<file path="src/rtl/arb_pkg.sv">
`default_nettype none
// ==== arb_pkg : shared types and constants for arb_pkt_mux (rev 1.0) ====
package arb_pkg;

  typedef enum logic [0:0] {
    IDLE   = 1'b0,
    LOCKED = 1'b1
  } state_t;

  localparam int CNT_W = 16;

endpackage
`default_nettype wire

</file>
<file path="src/rtl/arbiter.sv">
`default_nettype none
// ==== arbiter : combinational fixed-priority arbiter, lowest index wins (rev 1.0) ====
module arbiter #(
  parameter int NUM_PORTS = 4
) (
  input  logic [NUM_PORTS-1:0] req_i,
  output logic [NUM_PORTS-1:0] gnt_o
);

  // Isolate the lowest set bit: req & -req
  assign gnt_o = req_i & (~req_i + {{(NUM_PORTS-1){1'b0}}, 1'b1});

endmodule
`default_nettype wire

</file>
<file path="src/rtl/arb_pkt_mux.sv">
`default_nettype none
// ==== arb_pkt_mux : packet-locked fixed-priority N:1 beat mux with registered output (rev 1.0) ====
module arb_pkt_mux
  import arb_pkg::*;
#(
  parameter int NUM_PORTS = 4,
  parameter int DATA_W    = 8
) (
  input  logic                        clk,
  input  logic                        rst,
  input  logic [NUM_PORTS-1:0]        in_valid,
  input  logic [NUM_PORTS*DATA_W-1:0] in_data,
  input  logic [NUM_PORTS-1:0]        in_last,
  output logic [NUM_PORTS-1:0]        in_ready,
  output logic                        out_valid,
  output logic [DATA_W-1:0]           out_data,
  output logic                        out_last,
  input  logic                        out_ready,
  output logic [NUM_PORTS-1:0]        gnt_o,
  output logic [CNT_W-1:0]            pkt_cnt
);

  state_t                 r_state;
  logic [NUM_PORTS-1:0]   r_gnt;
  logic                   r_out_valid;
  logic [DATA_W-1:0]      r_out_data;
  logic                   r_out_last;
  logic [CNT_W-1:0]       r_pkt_cnt;

  logic [NUM_PORTS-1:0]   w_arb_gnt;
  logic                   w_out_free;
  logic                   w_xfer;
  logic [DATA_W-1:0]      w_mux_data;
  logic                   w_mux_last;
  logic [DATA_W-1:0]      w_masked [NUM_PORTS];

  arbiter #(
    .NUM_PORTS (NUM_PORTS)
  ) u_arbiter (
    .req_i (in_valid),
    .gnt_o (w_arb_gnt)
  );

  assign w_out_free = ~r_out_valid | out_ready;
  assign in_ready   = (r_state == LOCKED) ? (r_gnt & {NUM_PORTS{w_out_free}}) : '0;
  assign w_xfer     = |(in_valid & in_ready);

  // Owner is one-hot, so masking each lane and OR-ing selects it directly
  for (genvar i = 0; i < NUM_PORTS; i++) begin : g_mux
    assign w_masked[i] = in_data[i*DATA_W +: DATA_W] & {DATA_W{r_gnt[i]}};
  end

  always_comb begin
    w_mux_data = '0;
    for (int i = 0; i < NUM_PORTS; i++) begin
      w_mux_data = w_mux_data | w_masked[i];
    end
  end

  assign w_mux_last = |(in_last & r_gnt);

  always_ff @(posedge clk or posedge rst) begin
    if (rst) begin
      r_state   <= IDLE;
      r_gnt     <= '0;
      r_pkt_cnt <= '0;
    end else begin
      case (r_state)
        IDLE: begin
          if (|in_valid) begin
            r_gnt   <= w_arb_gnt;
            r_state <= LOCKED;
          end
        end
        LOCKED: begin
          if (w_xfer && w_mux_last) begin
            r_gnt     <= '0;
            r_state   <= IDLE;
            r_pkt_cnt <= r_pkt_cnt + 1'b1;
          end
        end
        default: begin
          r_gnt   <= '0;
          r_state <= IDLE;
        end
      endcase
    end
  end

  always_ff @(posedge clk or posedge rst) begin
    if (rst) begin
      r_out_valid <= 1'b0;
      r_out_data  <= '0;
      r_out_last  <= 1'b0;
    end else if (w_xfer) begin
      r_out_valid <= 1'b1;
      r_out_data  <= w_mux_data;
      r_out_last  <= w_mux_last;
    end else if (out_ready) begin
      r_out_valid <= 1'b0;
    end
  end

  assign out_valid = r_out_valid;
  assign out_data  = r_out_data;
  assign out_last  = r_out_last;
  assign gnt_o     = r_gnt;
  assign pkt_cnt   = r_pkt_cnt;

endmodule
`default_nettype wire

</file>
<file path="config.mk">
export PLATFORM = asap7
export DESIGN_NAME = arb_pkt_mux
export DESIGN_NICKNAME = d
export VERILOG_FILES = /design/src/rtl/arb_pkg.sv /design/src/rtl/arbiter.sv /design/src/rtl/arb_pkt_mux.sv
export SDC_FILE = /design/constraint.sdc
export NUM_CORES = 1
export LEC_CHECK = 0
export ABC_AREA = 1
export BUFFER_PORTS_ARGS = -buffer_cell BUFx2_ASAP7_75t_R
export CAP_MARGIN = 20
export CORE_MARGIN = 3
export CORE_UTILIZATION = 56
export CORNER = TC
export DETAILED_ROUTE_END_ITERATION = 10
export PLACE_DENSITY_LB_ADDON = 0.3
export SETUP_SLACK_MARGIN = 2.0
export SYNTH_ARGS = -nofsm -noshare
export SYNTH_HDL_FRONTEND = slang
export SYNTH_SLANG_ARGS = --single-unit
</file>
<file path="constraint.sdc">
# times in ps, capacitances in fF
create_clock -name clk -period 600 [get_ports clk]
set_input_delay 120 -clock clk [delete_from_list [all_inputs] [get_ports clk]]
set_output_delay 120 -clock clk [all_outputs]
set_load 1 [all_outputs]
</file>
<file path="asap7_excerpts/config.mk">
# Excerpt of asap7/config.mk
# The design's config.mk overrides what is set with ?=.
export DONT_USE_CELLS          = *x1p*_ASAP7* *xp*_ASAP7*
export DONT_USE_CELLS          += SDF* ICG*
export IO_PLACER_H             ?= M4
export IO_PLACER_V             ?= M5
export PLACE_DENSITY ?= 0.60
export MIN_ROUTING_LAYER       ?= M2
export MIN_CLK_ROUTING_LAYER   ?= M4
export MAX_ROUTING_LAYER       ?= M7
</file>
<file path="asap7_excerpts/tech.lef">
# Excerpt of asap7/lef/asap7_tech_1x_201209.lef
LAYER M1
  TYPE ROUTING ;
  DIRECTION VERTICAL ;
  PITCH 0.036 ;
  WIDTH 0.018 ;
END M1
LAYER M2
  TYPE ROUTING ;
  DIRECTION HORIZONTAL ;
  WIDTH 0.018 ;
  PITCH 0.045 0.036 ;
END M2
LAYER M3
  TYPE ROUTING ;
  DIRECTION VERTICAL ;
  PITCH 0.036 ;
  WIDTH 0.018 ;
END M3
LAYER M4
  TYPE ROUTING ;
  DIRECTION HORIZONTAL ;
  PITCH 0.048 ;
  WIDTH 0.024 ;
END M4
LAYER M5
  TYPE ROUTING ;
  DIRECTION VERTICAL ;
  PITCH 0.048 ;
  WIDTH 0.024 ;
END M5
LAYER M6
  TYPE ROUTING ;
  DIRECTION HORIZONTAL ;
  PITCH 0.064 ;
  WIDTH 0.032 ;
END M6
LAYER M7
  TYPE ROUTING ;
  DIRECTION VERTICAL ;
  PITCH 0.064 ;
  WIDTH 0.032 ;
  TYPE ROUTING ;
  DIRECTION VERTICAL ;
END M7
# Excerpt of asap7/lef/asap7sc7p5t_28_R_1x_220121a.lef
SITE asap7sc7p5t
  CLASS CORE ;
  SIZE 0.054 BY 0.270 ;
END asap7sc7p5t
</file>
<file path="asap7_excerpts/setRC.tcl">
# Excerpt of asap7/setRC.tcl
# kohm/um and fF/um, for estimates until the routed wires are extracted.
set_layer_rc -layer M2 -resistance 4.62311E-02 -capacitance 1.84542E-01
set_layer_rc -layer M3 -resistance 3.63251E-02 -capacitance 1.53955E-01
set_layer_rc -layer M4 -resistance 2.03083E-02 -capacitance 1.89434E-01
set_layer_rc -layer M5 -resistance 1.93005E-02 -capacitance 1.71593E-01
set_layer_rc -layer M6 -resistance 1.18619E-02 -capacitance 1.76146E-01
set_layer_rc -layer M7 -resistance 1.25311E-02 -capacitance 1.47030E-01
set_wire_rc -signal -resistance 3.23151E-02 -capacitance 1.73323E-01
set_wire_rc -clock -resistance 5.13971E-02 -capacitance 1.44549E-01
</file>
<file path="asap7_excerpts/cells.lib">
/* An excerpt, not the whole library; the values are those that the flow read. Cells: for some kinds
   of gate, the type with the most total area after synthesis. It also covers part of the worst
   setup path after layout. Delay tables are given for some arcs of that path, cut to the rows and
   columns near its slews and loads. Of an arc's conditions, only those that set its delay on the
   path are kept. The other tables are samples, cut to their first index points. Units and nominal
   conditions, the same in each file, are given once. Other cells, attributes and tables are
   omitted. */
/* asap7/lib/NLDM/asap7sc7p5t_INVBUF_RVT_TT_nldm_220122.lib.gz */
library (asap7sc7p5t_INVBUF_RVT_TT_nldm_211120) {
  delay_model : table_lookup;
  capacitive_load_unit (1,ff);
  leakage_power_unit : "1pW";
  time_unit : "1ps";
  voltage_unit : "1V";
  nom_temperature : 25;
  nom_voltage : 0.7;
  operating_conditions (PVT_0P7V_25C) {
    process : 1;
    temperature : 25;
    voltage : 0.7;
  }
  lu_table_template (delay_template_7x7_x1) {
    variable_1 : input_net_transition;
    variable_2 : total_output_net_capacitance;
  }
  cell (BUFx3_ASAP7_75t_R) {
    area : 0.08748;
    pin (Y) {
      direction : output;
      function : "A";
      timing () {
        related_pin : "A";
        timing_sense : positive_unate;
        timing_type : combinational;
        cell_rise (delay_template_7x7_x1) {
          index_1 ("40, 80, 160");
          index_2 ("5.76, 11.52, 23.04, 46.08");
          values ( \
            "32.3295, 40.228, 55.5787, 85.9752", \
            "39.5581, 47.4627, 62.842, 93.3083", \
            "49.3642, 57.2867, 72.6131, 103.187" \
          );
        }
      }
    }
    pin (A) {
      direction : input;
      capacitance : 0.62959;
      rise_capacitance : 0.62959;
      fall_capacitance : 0.629566;
    }
  }
  cell (INVx1_ASAP7_75t_R) {
    area : 0.04374;
    pin (Y) {
      direction : output;
      function : "!A";
      timing () {
        related_pin : "A";
        timing_sense : negative_unate;
        timing_type : combinational;
        cell_fall (delay_template_7x7_x1) {
          index_1 ("20, 40, 80");
          index_2 ("2.88, 5.76, 11.52");
          values ( \
            "18.4017, 27.697, 46.399", \
            "24.5832, 35.049, 53.655", \
            "33.1966, 47.1425, 68.0362" \
          );
        }
      }
    }
    pin (A) {
      direction : input;
      capacitance : 0.619928;
      rise_capacitance : 0.619928;
      fall_capacitance : 0.619647;
    }
  }
}
/* asap7/lib/NLDM/asap7sc7p5t_OA_RVT_TT_nldm_211120.lib.gz */
library (asap7sc7p5t_OA_RVT_TT_nldm_211120) {
  lu_table_template (delay_template_7x7_x1) {
    variable_1 : input_net_transition;
    variable_2 : total_output_net_capacitance;
  }
  power_lut_template (power_template_7x7_x1) {
    variable_1 : input_transition_time;
    variable_2 : total_output_net_capacitance;
  }
  cell (OAI21x1_ASAP7_75t_R) {
    area : 0.11664;
    leakage_power () {
      value : 140.085;
    }
    pin (Y) {
      direction : output;
      function : "(!A1 * !A2) + (!B)";
      timing () {
        related_pin : "A1";
        timing_sense : negative_unate;
        timing_type : combinational;
        cell_rise (delay_template_7x7_x1) {
          index_1 ("20, 40, 80");
          index_2 ("11.52, 23.04, 46.08");
          values ( \
            "57.1136, 101.681, 190.586", \
            "63.7443, 108.134, 197.146", \
            "77.4349, 121.961, 210.727" \
          );
        }
      }
      internal_power () {
        related_pin : "B";
        when : "(!A1 * A2)";
        rise_power (power_template_7x7_x1) {
          index_1 ("5, 10, 20");
          index_2 ("0.72, 1.44, 2.88");
          values ( \
            "0.340016, 0.343668, 0.349536", \
            "0.330112, 0.336726, 0.33913", \
            "0.325808, 0.327741, 0.335366" \
          );
        }
      }
    }
    pin (A1) {
      direction : input;
      capacitance : 1.1124;
      rise_capacitance : 1.1124;
      fall_capacitance : 1.09705;
    }
    pin (A2) {
      direction : input;
      capacitance : 0.952497;
      rise_capacitance : 0.952497;
      fall_capacitance : 0.952422;
    }
    pin (B) {
      direction : input;
      capacitance : 1.25069;
      rise_capacitance : 1.24855;
      fall_capacitance : 1.25069;
    }
  }
}
/* asap7/lib/NLDM/asap7sc7p5t_SEQ_RVT_TT_nldm_220123.lib */
library (asap7sc7p5t_SEQ_RVT_TT_nldm_220123) {
  power_lut_template (passive_power_template_7x1) {
    variable_1 : input_transition_time;
  }
  cell (DFFASRHQNx1_ASAP7_75t_R) {
    area : 0.37908;
    leakage_power () {
      value : 288.555;
    }
    pin (QN) {
      direction : output;
      function : "IQN";
    }
    pin (CLK) {
      direction : input;
      capacitance : 0.462899;
      rise_capacitance : 0.462899;
      fall_capacitance : 0.461096;
      internal_power () {
        when : "(!D * !RESETN * !SETN * !QN)";
        rise_power (passive_power_template_7x1) {
          index_1 ("5, 10, 20");
          values ( \
            "0.267014, 0.264108, 0.259228" \
          );
        }
      }
    }
    pin (D) {
      direction : input;
      capacitance : 0.561679;
      rise_capacitance : 0.561679;
      fall_capacitance : 0.558755;
    }
    pin (RESETN) {
      direction : input;
      capacitance : 0.73979;
      rise_capacitance : 0.73979;
      fall_capacitance : 0.737324;
    }
    pin (SETN) {
      direction : input;
      capacitance : 1.07945;
      rise_capacitance : 1.07724;
      fall_capacitance : 1.07945;
    }
    ff (IQN,IQNN) {
      clear : "!SETN";
      clocked_on : "CLK";
      next_state : "!D";
      preset : "!RESETN";
    }
  }
}
/* asap7/lib/NLDM/asap7sc7p5t_SIMPLE_RVT_TT_nldm_211120.lib.gz */
library (asap7sc7p5t_SIMPLE_RVT_TT_nldm_211120) {
  lu_table_template (delay_template_7x7_x1) {
    variable_1 : input_net_transition;
    variable_2 : total_output_net_capacitance;
  }
  cell (NAND2x1_ASAP7_75t_R) {
    area : 0.08748;
    pin (Y) {
      direction : output;
      function : "(!A) + (!B)";
      timing () {
        related_pin : "B";
        timing_sense : negative_unate;
        timing_type : combinational;
        cell_rise (delay_template_7x7_x1) {
          index_1 ("20, 40, 80");
          index_2 ("0.72, 1.44");
          values ( \
            "13.3084, 16.7799", \
            "17.7759, 22.5123", \
            "24.1527, 30.6965" \
          );
        }
      }
    }
    pin (A) {
      direction : input;
      capacitance : 0.990183;
      rise_capacitance : 0.990183;
      fall_capacitance : 0.953971;
    }
    pin (B) {
      direction : input;
      capacitance : 0.990331;
      rise_capacitance : 0.988843;
      fall_capacitance : 0.990331;
    }
  }
  cell (XOR2x2_ASAP7_75t_R) {
    area : 0.16038;
    leakage_power () {
      value : 239.295;
    }
    pin (Y) {
      direction : output;
      function : "(A * !B) + (!A * B)";
      timing () {
        related_pin : "A";
        timing_sense : negative_unate;
        timing_type : combinational;
        when : "B";
        cell_rise (delay_template_7x7_x1) {
          index_1 ("20, 40");
          index_2 ("1.44, 2.88");
          values ( \
            "37.0541, 40.8184", \
            "42.2355, 46.0374" \
          );
        }
      }
    }
    pin (A) {
      direction : input;
      capacitance : 0.920837;
      rise_capacitance : 0.839147;
      fall_capacitance : 0.920837;
    }
    pin (B) {
      direction : input;
      capacitance : 0.972031;
      rise_capacitance : 0.972031;
      fall_capacitance : 0.964337;
    }
  }
}
</file>
==> After elaboration in Yosys (flattened, before gate mapping) <==
Index checks and enable logic that the tools add are counted.
{ "op_classes": {"addsub": 2, "mul": 0, "div_mod_pow": 0, "magnitude_cmp": 0, "n_eq_ne": 2, "shift": 0, "mux": 9, "n_bitwise": 15, "reduce_logical": 7} }
{ "op_table": {"columns": ["operator", "count"], "rows": [
  ["8-bit bitwise AND", 4],
  ["8-bit bitwise OR", 3],
  ["16-bit by 1-bit adder with 16-bit output (second input constant)", 1],
  ["4-bit bitwise AND", 4],
  ["4-bit 2-to-1 mux", 3],
  ["4-bit OR reduction", 3],
  ["4-bit one-hot mux with 2 select lines", 1],
  ["4-bit by 1-bit adder with 4-bit output (second input constant)", 1],
  ["1-bit 2-to-1 mux", 4],
  ["4-bit inverter", 1],
  ["2-bit AND reduction", 2],
  ["2-bit by 1-bit inequality test with 1-bit output (second input constant)", 1],
  ["2-bit inequality test (second input constant)", 1],
  ["1-bit inverter", 2],
  ["1-bit one-hot mux with 2 select lines", 1],
  ["2-bit nonzero test", 1],
  ["1-bit logical AND", 1],
  ["1-bit bitwise OR", 1]
]} }
{ "totals": {"reg_bits": 31, "latchBits": 0, "ram_bits": 0, "mem_bits_ro": 0, "inputBits": 43, "output_inout_bits": 34, "word_cells": 41, "n_memories": 0} }

==> Depth between registers and ports, before layout <==
{ "logic_depth": {"word_depth": 9, "ltp_mapped": 10, "depth_no_buf": 9} }

==> By module <==
Synthesis repeated with hierarchy kept, for this count alone.
{ "hier_totals": {"hier_cells": 241, "area_unflattened_um2": 32.834} }
{ "by_module_without_submodules": {"columns": ["module", "instances", "cells_per_inst", "area_each_um2", "seq_area_each_um2"], "rows": [
  ["arb_pkt_mux", 1, 232, 31.959, 11.751],
  ["arbiter", 1, 9, 0.875, 0.000]
]} }

==> Worst setup path before layout <==
OpenSTA, ideal clock, no wires.
{ "synth_path": {"kind": "input -> register", "startpoint": "input port out_ready", "endpoint": "register r_out_data[0], in the netlist out_data[0]", "setup_time_ps": 26.9, "arrival_ps": 276.0, "t_required_ps": 573.1, "setup_slack_ps": 297.1, "stages": 9, "path_cell_list": "NOR2x2 > NOR2x1 > NAND2x1 > NAND2x1 > NOR2x1 > INVx4 > BUFx12f > OAI21x1 > OAI21x1"} }
{ "synth_between": {"elab_chain_len": 5} }
{ "synth_rtl": {"columns": ["element", "line_no", "text"], "rows": [
  ["start: declaration", "arb_pkt_mux.sv:18", "input logic out_ready,"],
  ["1-bit bitwise OR", "arb_pkt_mux.sv:44", "assign w_out_free = ~r_out_valid | out_ready;"],
  ["4-bit bitwise AND", "arb_pkt_mux.sv:45", "assign in_ready = (r_state == LOCKED) ? (r_gnt & {NUM_PORTS{w_out_free}}) : '0;"],
  ["4-bit 2-to-1 mux", "arb_pkt_mux.sv:45", null],
  ["net in_ready[0]", "arb_pkt_mux.sv:14", "output logic [NUM_PORTS-1:0] in_ready,"],
  ["4-bit bitwise AND", "arb_pkt_mux.sv:46", "assign w_xfer = |(in_valid & in_ready);"],
  ["4-bit OR reduction", "arb_pkt_mux.sv:46", null],
  ["end signal: assignment", "arb_pkt_mux.sv:97", "r_out_data <= w_mux_data;"],
  ["end: declaration", "arb_pkt_mux.sv:26", "logic [DATA_W-1:0] r_out_data;"]
]} }
The timed path passes the listed nets, and every way through them passes these cells.
A chain may end at the register's enable or synchronous reset.

==> Worst setup path in the final report <==
{ "layout_path": {"startpoint": "register r_gnt[0], in the netlist gnt_o[0]", "endpoint": "register r_pkt_cnt[5], in the netlist pkt_cnt[5]"} }
{ "layout_between": {"elab_chain_len": 6} }
{ "layout_rtl": {"columns": ["element", "line_no", "text"], "rows": [
  ["start: declaration", "arb_pkt_mux.sv:24", "logic [NUM_PORTS-1:0] r_gnt;"],
  ["start signal: assignment", "arb_pkt_mux.sv:71", "r_gnt <= w_arb_gnt;"],
  ["4-bit bitwise AND", "arb_pkt_mux.sv:45", null],
  ["4-bit 2-to-1 mux", "arb_pkt_mux.sv:45", null],
  ["4-bit bitwise AND", "arb_pkt_mux.sv:46", null],
  ["4-bit OR reduction", "arb_pkt_mux.sv:46", null],
  ["1-bit logical AND *", "arb_pkt_mux.sv:76", "if (w_xfer && w_mux_last) begin"],
  ["2-bit AND reduction (no line) *", null, null],
  ["end signal: assignment", "arb_pkt_mux.sv:79", "r_pkt_cnt <= r_pkt_cnt + 1'b1;"],
  ["end: declaration", "arb_pkt_mux.sv:28", "logic [CNT_W-1:0] r_pkt_cnt;"]
]} }
Mark *: on every way between the ends. The rest lies on a longest branch, timed or not.

==> Use of the excerpt's cells after synthesis <==
{ "synth_cell_usage": {"columns": ["cell", "count", "area_um2"], "rows": [
  ["DFFASRHQNx1", 31, 11.751],
  ["OAI21x1", 31, 3.616],
  ["XOR2x2", 15, 2.406],
  ["NAND2x1", 17, 1.487],
  ["INVx1", 28, 1.225],
  ["BUFx3", 2, 0.175],
  ["types not in the excerpt (21)", 87, 9.696],
  ["total", 211, 30.356]
]} }

==> Slew, load and delay along the final worst setup path <==
Loads are pin plus wire capacitance. Wire resistance can move a delay away from a plain table lookup.
{ "layout_launch": {"kind": "register -> register", "launch_clock_arrival_ps": 51.6} }
{ "layout_arcs": {"columns": ["cell", "arc", "edges", "wire_delay_in_ps", "input_slew_ps", "fanout", "load_fF", "arc_delay_ps"], "rows": [
  ["DFFASRHQNx1", "CLK to QN", "rise to rise", 0.0, 30.8, 2, 2.23, 69.2],
  ["INVx1", "A to Y", "rise to fall", 0.2, 34.1, 11, 7.75, 38.7],
  ["NAND2x1", "B to Y", "fall to rise", 0.6, 60.0, 1, 1.11, 24.0],
  ["NOR2x1", "B to Y", "rise to fall", 0.1, 25.6, 2, 1.68, 17.0],
  ["NAND2x1", "B to Y", "fall to rise", 0.1, 21.1, 1, 1.25, 16.1],
  ["NAND2x1", "A to Y", "rise to fall", 0.2, 19.8, 3, 2.99, 17.7],
  ["OAI21x1", "A1 to Y", "fall to rise", 0.2, 23.6, 10, 11.65, 57.4],
  ["BUFx3", "A to Y", "rise to rise", 2.6, 112.3, 10, 16.05, 56.4],
  ["NOR2x1", "B to Y", "rise to fall", 1.6, 55.4, 1, 1.01, 19.1],
  ["XOR2x2", "A to Y", "fall to rise", 0.1, 20.0, 1, 0.62, 34.9]
]} }
{ "layout_path_end": {"arrival_ps": 408.0, "t_required_ps": 635.4, "setup_slack_ps": 227.4} }

==> impl_results.md <==
* Setup_tns at 0 ps
* Unrepaired setup endpoints after global routing: no
* Port buffer count at 76
* Run status: finished clean
* Iteration-0 DRC Markers at 67
* Clock sink count at 31
* Hold path depth at 1
* Total GRT Usage at 5.08%
* Nets at 362
* Layout fillers at 285
* Clock slew at reported path FFs at 31 ps
* DRT Wirelength at 744 microns
* Post-DP HPWL at approximately 630 microns
* Drt first pass iters at 2
* Reg-to-Reg Start: gnt_o[0]$_DFFE_PP0P_
* Total power at 0.000229 W
* Root Buffer: BUFx2
* Commonest non-fill, non-tap cell in the layout: BUFx2
* Worst path arrival time at 408 ps
* Pwr Density at 5920 nW/um^2
* Post-route insts no fill at 371
* Post-DRT Antenna Nets at 0
* Library cells used by synthesis at 27
* Gr ovfl total at 0
* Max Freq at 2.68 GHz
* Die X at 13.4 microns
* CTS tree: done
* First-pass GRT wire length at 1140 microns
* Period utilization at ~62%
* IO Count at 77
* Syn-to-layout area delta at 27.2%
* Pins Over Slew Limit at 0
* Commonest cells after routing, fill and taps aside: BUFx2, OAI21x1, DFFASRHQNx1, TIEHIx1, INVx1
* Sequential element share of the synthesized area at 38.7%
* Worst hold path class: flip-flop to flip-flop
* Yosys reg bits at 31
* FF-to-FF path depth at 9
* Crit-path max FO at 11
* Hold EP: out_data[3]$_DFFE_PP0P_
* Vias in the first global route at 2165
* Mapped Area at roughly 30 sq um
* Synth area leaders: DFFASRHQNx1, OAI21x1, XOR2x2
* Hold_buf cts at 0
* HP Start: out_data[3]$_DFFE_PP0P_
* Setup violators final at 0
* Post-cts sizing count at 0
* Skew final at 5.71 ps
* Die area at 179 sq um
* Worst slew pin tran at ~110 ps
* Total CTS buffers at 5
* Peak supply drop at 0.00201 V
* Initial Utilization at 59.3%
* Reg2reg end: pkt_cnt[5]$_DFFE_PP0P_
* # DRC at 0
* Routed length per placed instance at 2.01 microns
* CTS H-Tree Depth at 2
* Clock buffer depth at 2
* Max cap viols at 0
* Cell area after layout at 38.6 sq um
* CP Class: flip-flop to flip-flop
* DIE HEIGHT at 13.4 microns
* Leakage at 30.1 nW
* Via/cell ratio at 6.05
* Postcts setup bufs at 0
* Final Hold Viols at 0
* Syn_area_per_cell at between 0.1 and 0.15 sq um
* Synth area leader: DFFASRHQNx1
* Area of the core at 51.2 sq um
* Placed Area at about 38 sq um
* Synth Instances at 211
* Inserted Diodes at 0
* Required time of the critical path at 635 ps
* Yosys warns at 1
* CP Capture Type: flip-flop
* R2r setup slk at 227 ps
* Top-area cell type share of the netlist area at between 30% and 40%
* Finished Core Util at about 75%
* Worst-skew pair later-pin latency at 52 ps
* Relative slew slack at 64.9%
* Min cycle time layout at 373 ps
* Final GP Congestion at around 0.53
* Share of cells above drive strength 1 at around two fifths
* Overall via count from detail_route at 2243
* # rows at 26
* Placed insts at ~360
* Startpoint Class: flip-flop
* Largest net degree at the start of global routing at 32
-- cells by family after synthesis --
| logic type | count (synthesis) | synth area share [%] |
|---|---|---|
| buffers and inverters | 49 | 10.4 |
| and+or+nand+nor | 64 | 22.5 |
| DFF | 31 | 38.7 |
| AOI/OAI and AO/OA | 51 | 20.4 |
| xor gates and xnor gates | 15 | 7.93 |
| other | 1 | 0.144 |
-- area by class of cell --
cell class	instances	area (sq um)	area share, %
timing repair buffer	79	5.80	15.0
sequential	31	11.8	30.4
multi-input combinational	130	15.4	39.9
inverter	41	2.04	5.29
tap	52	1.52	3.93
tie	31	1.36	3.51
clock buffer	7	0.744	1.93
-- critical path: stages (launching register included) --
cell	delay (ps)
DFFASRHQNx1	69
INVx1	39
NAND2x1	24
NOR2x1	17
NAND2x1	16
NAND2x1	18
OAI21x1	57
BUFx3	56
NOR2x1	19
XOR2x2	35
-- synth_stat cells --
cell         instances
AND2x2               2
OR4x1                1
OR5x1                1
NAND2x2             10
DFFASRHQNx1         31
AOI22x1              1
AOI21x1              2
AND5x1               1
AO21x1               1
NOR2x1              18
INVx4                2
XOR2x2              15
NAND2x1             17
AND3x1               3
OAI21x1             31
NOR2x2               1
TIEHIx1              1
BUFx4f               1
OR3x1                3
INVx2               11
BUFx2                2
AO22x1              16
INVx1               28
BUFx6f               1
BUFx12f              2
NAND3x1              7
BUFx3                2
-- report_power, final --
part	leakage, nW	internal (W)	total, W	switching, W
Combinational	24.4	0.0000451	0.000114	0.0000691
Clock	0.887	0.0000210	0.0000414	0.0000204
Sequential	4.76	0.0000621	0.0000732	0.0000110
Total	30.1	0.000128	0.000229	0.000101
-- worst max-delay path by stage --
| stage | startpoint | end | slack, ps | depth (start not counted) |
|---|---|---|---|---|
| final | gnt_o[0]$_DFFE_PP0P_ | pkt_cnt[5]$_DFFE_PP0P_ | 227 | 9 |
| after global routing | gnt_o[0]$_DFFE_PP0P_ | pkt_cnt[6]$_DFFE_PP0P_ | 213 | 9 |
| after CTS | gnt_o[0]$_DFFE_PP0P_ | pkt_cnt[5]$_DFFE_PP0P_ | 229 | 9 |
| after detailed placement | out_ready | pkt_cnt[6]$_DFFE_PP0P_ | 200 | 9 |
| after global placement | out_ready | pkt_cnt[5]$_DFFE_PP0P_ | 206 | 9 |
| after floorplan | out_ready | out_data[0]$_DFFE_PP0P_ | 297 | 9 |
-- metal layers --
metal  track usage [%]  wire, microns  vias to the layer above
M7                   0              0                        -
M6                   0              0                        0
M5                4.80            130                        0
M4                2.70             83                       90
M3                8.80            308                      148
M2                9.06            222                     1150
M1                   -              -                      855
-- state kept, by name, indices dropped and copies added (netlist names) --
name       count
gnt_o          4
pkt_cnt       16
r_state        1
out_data       8
out_valid      1
out_last       1
-- per-stage QoR --
step	hold slack (ps)	worst slack [ps]
after detailed placement	56.8	200
after floorplan	54.7	297
after global routing	56.4	213
after CTS	55.3	229
final	55.1	227
after global placement	56.1	206
Note: power is estimated with default switching activity, not from simulation.
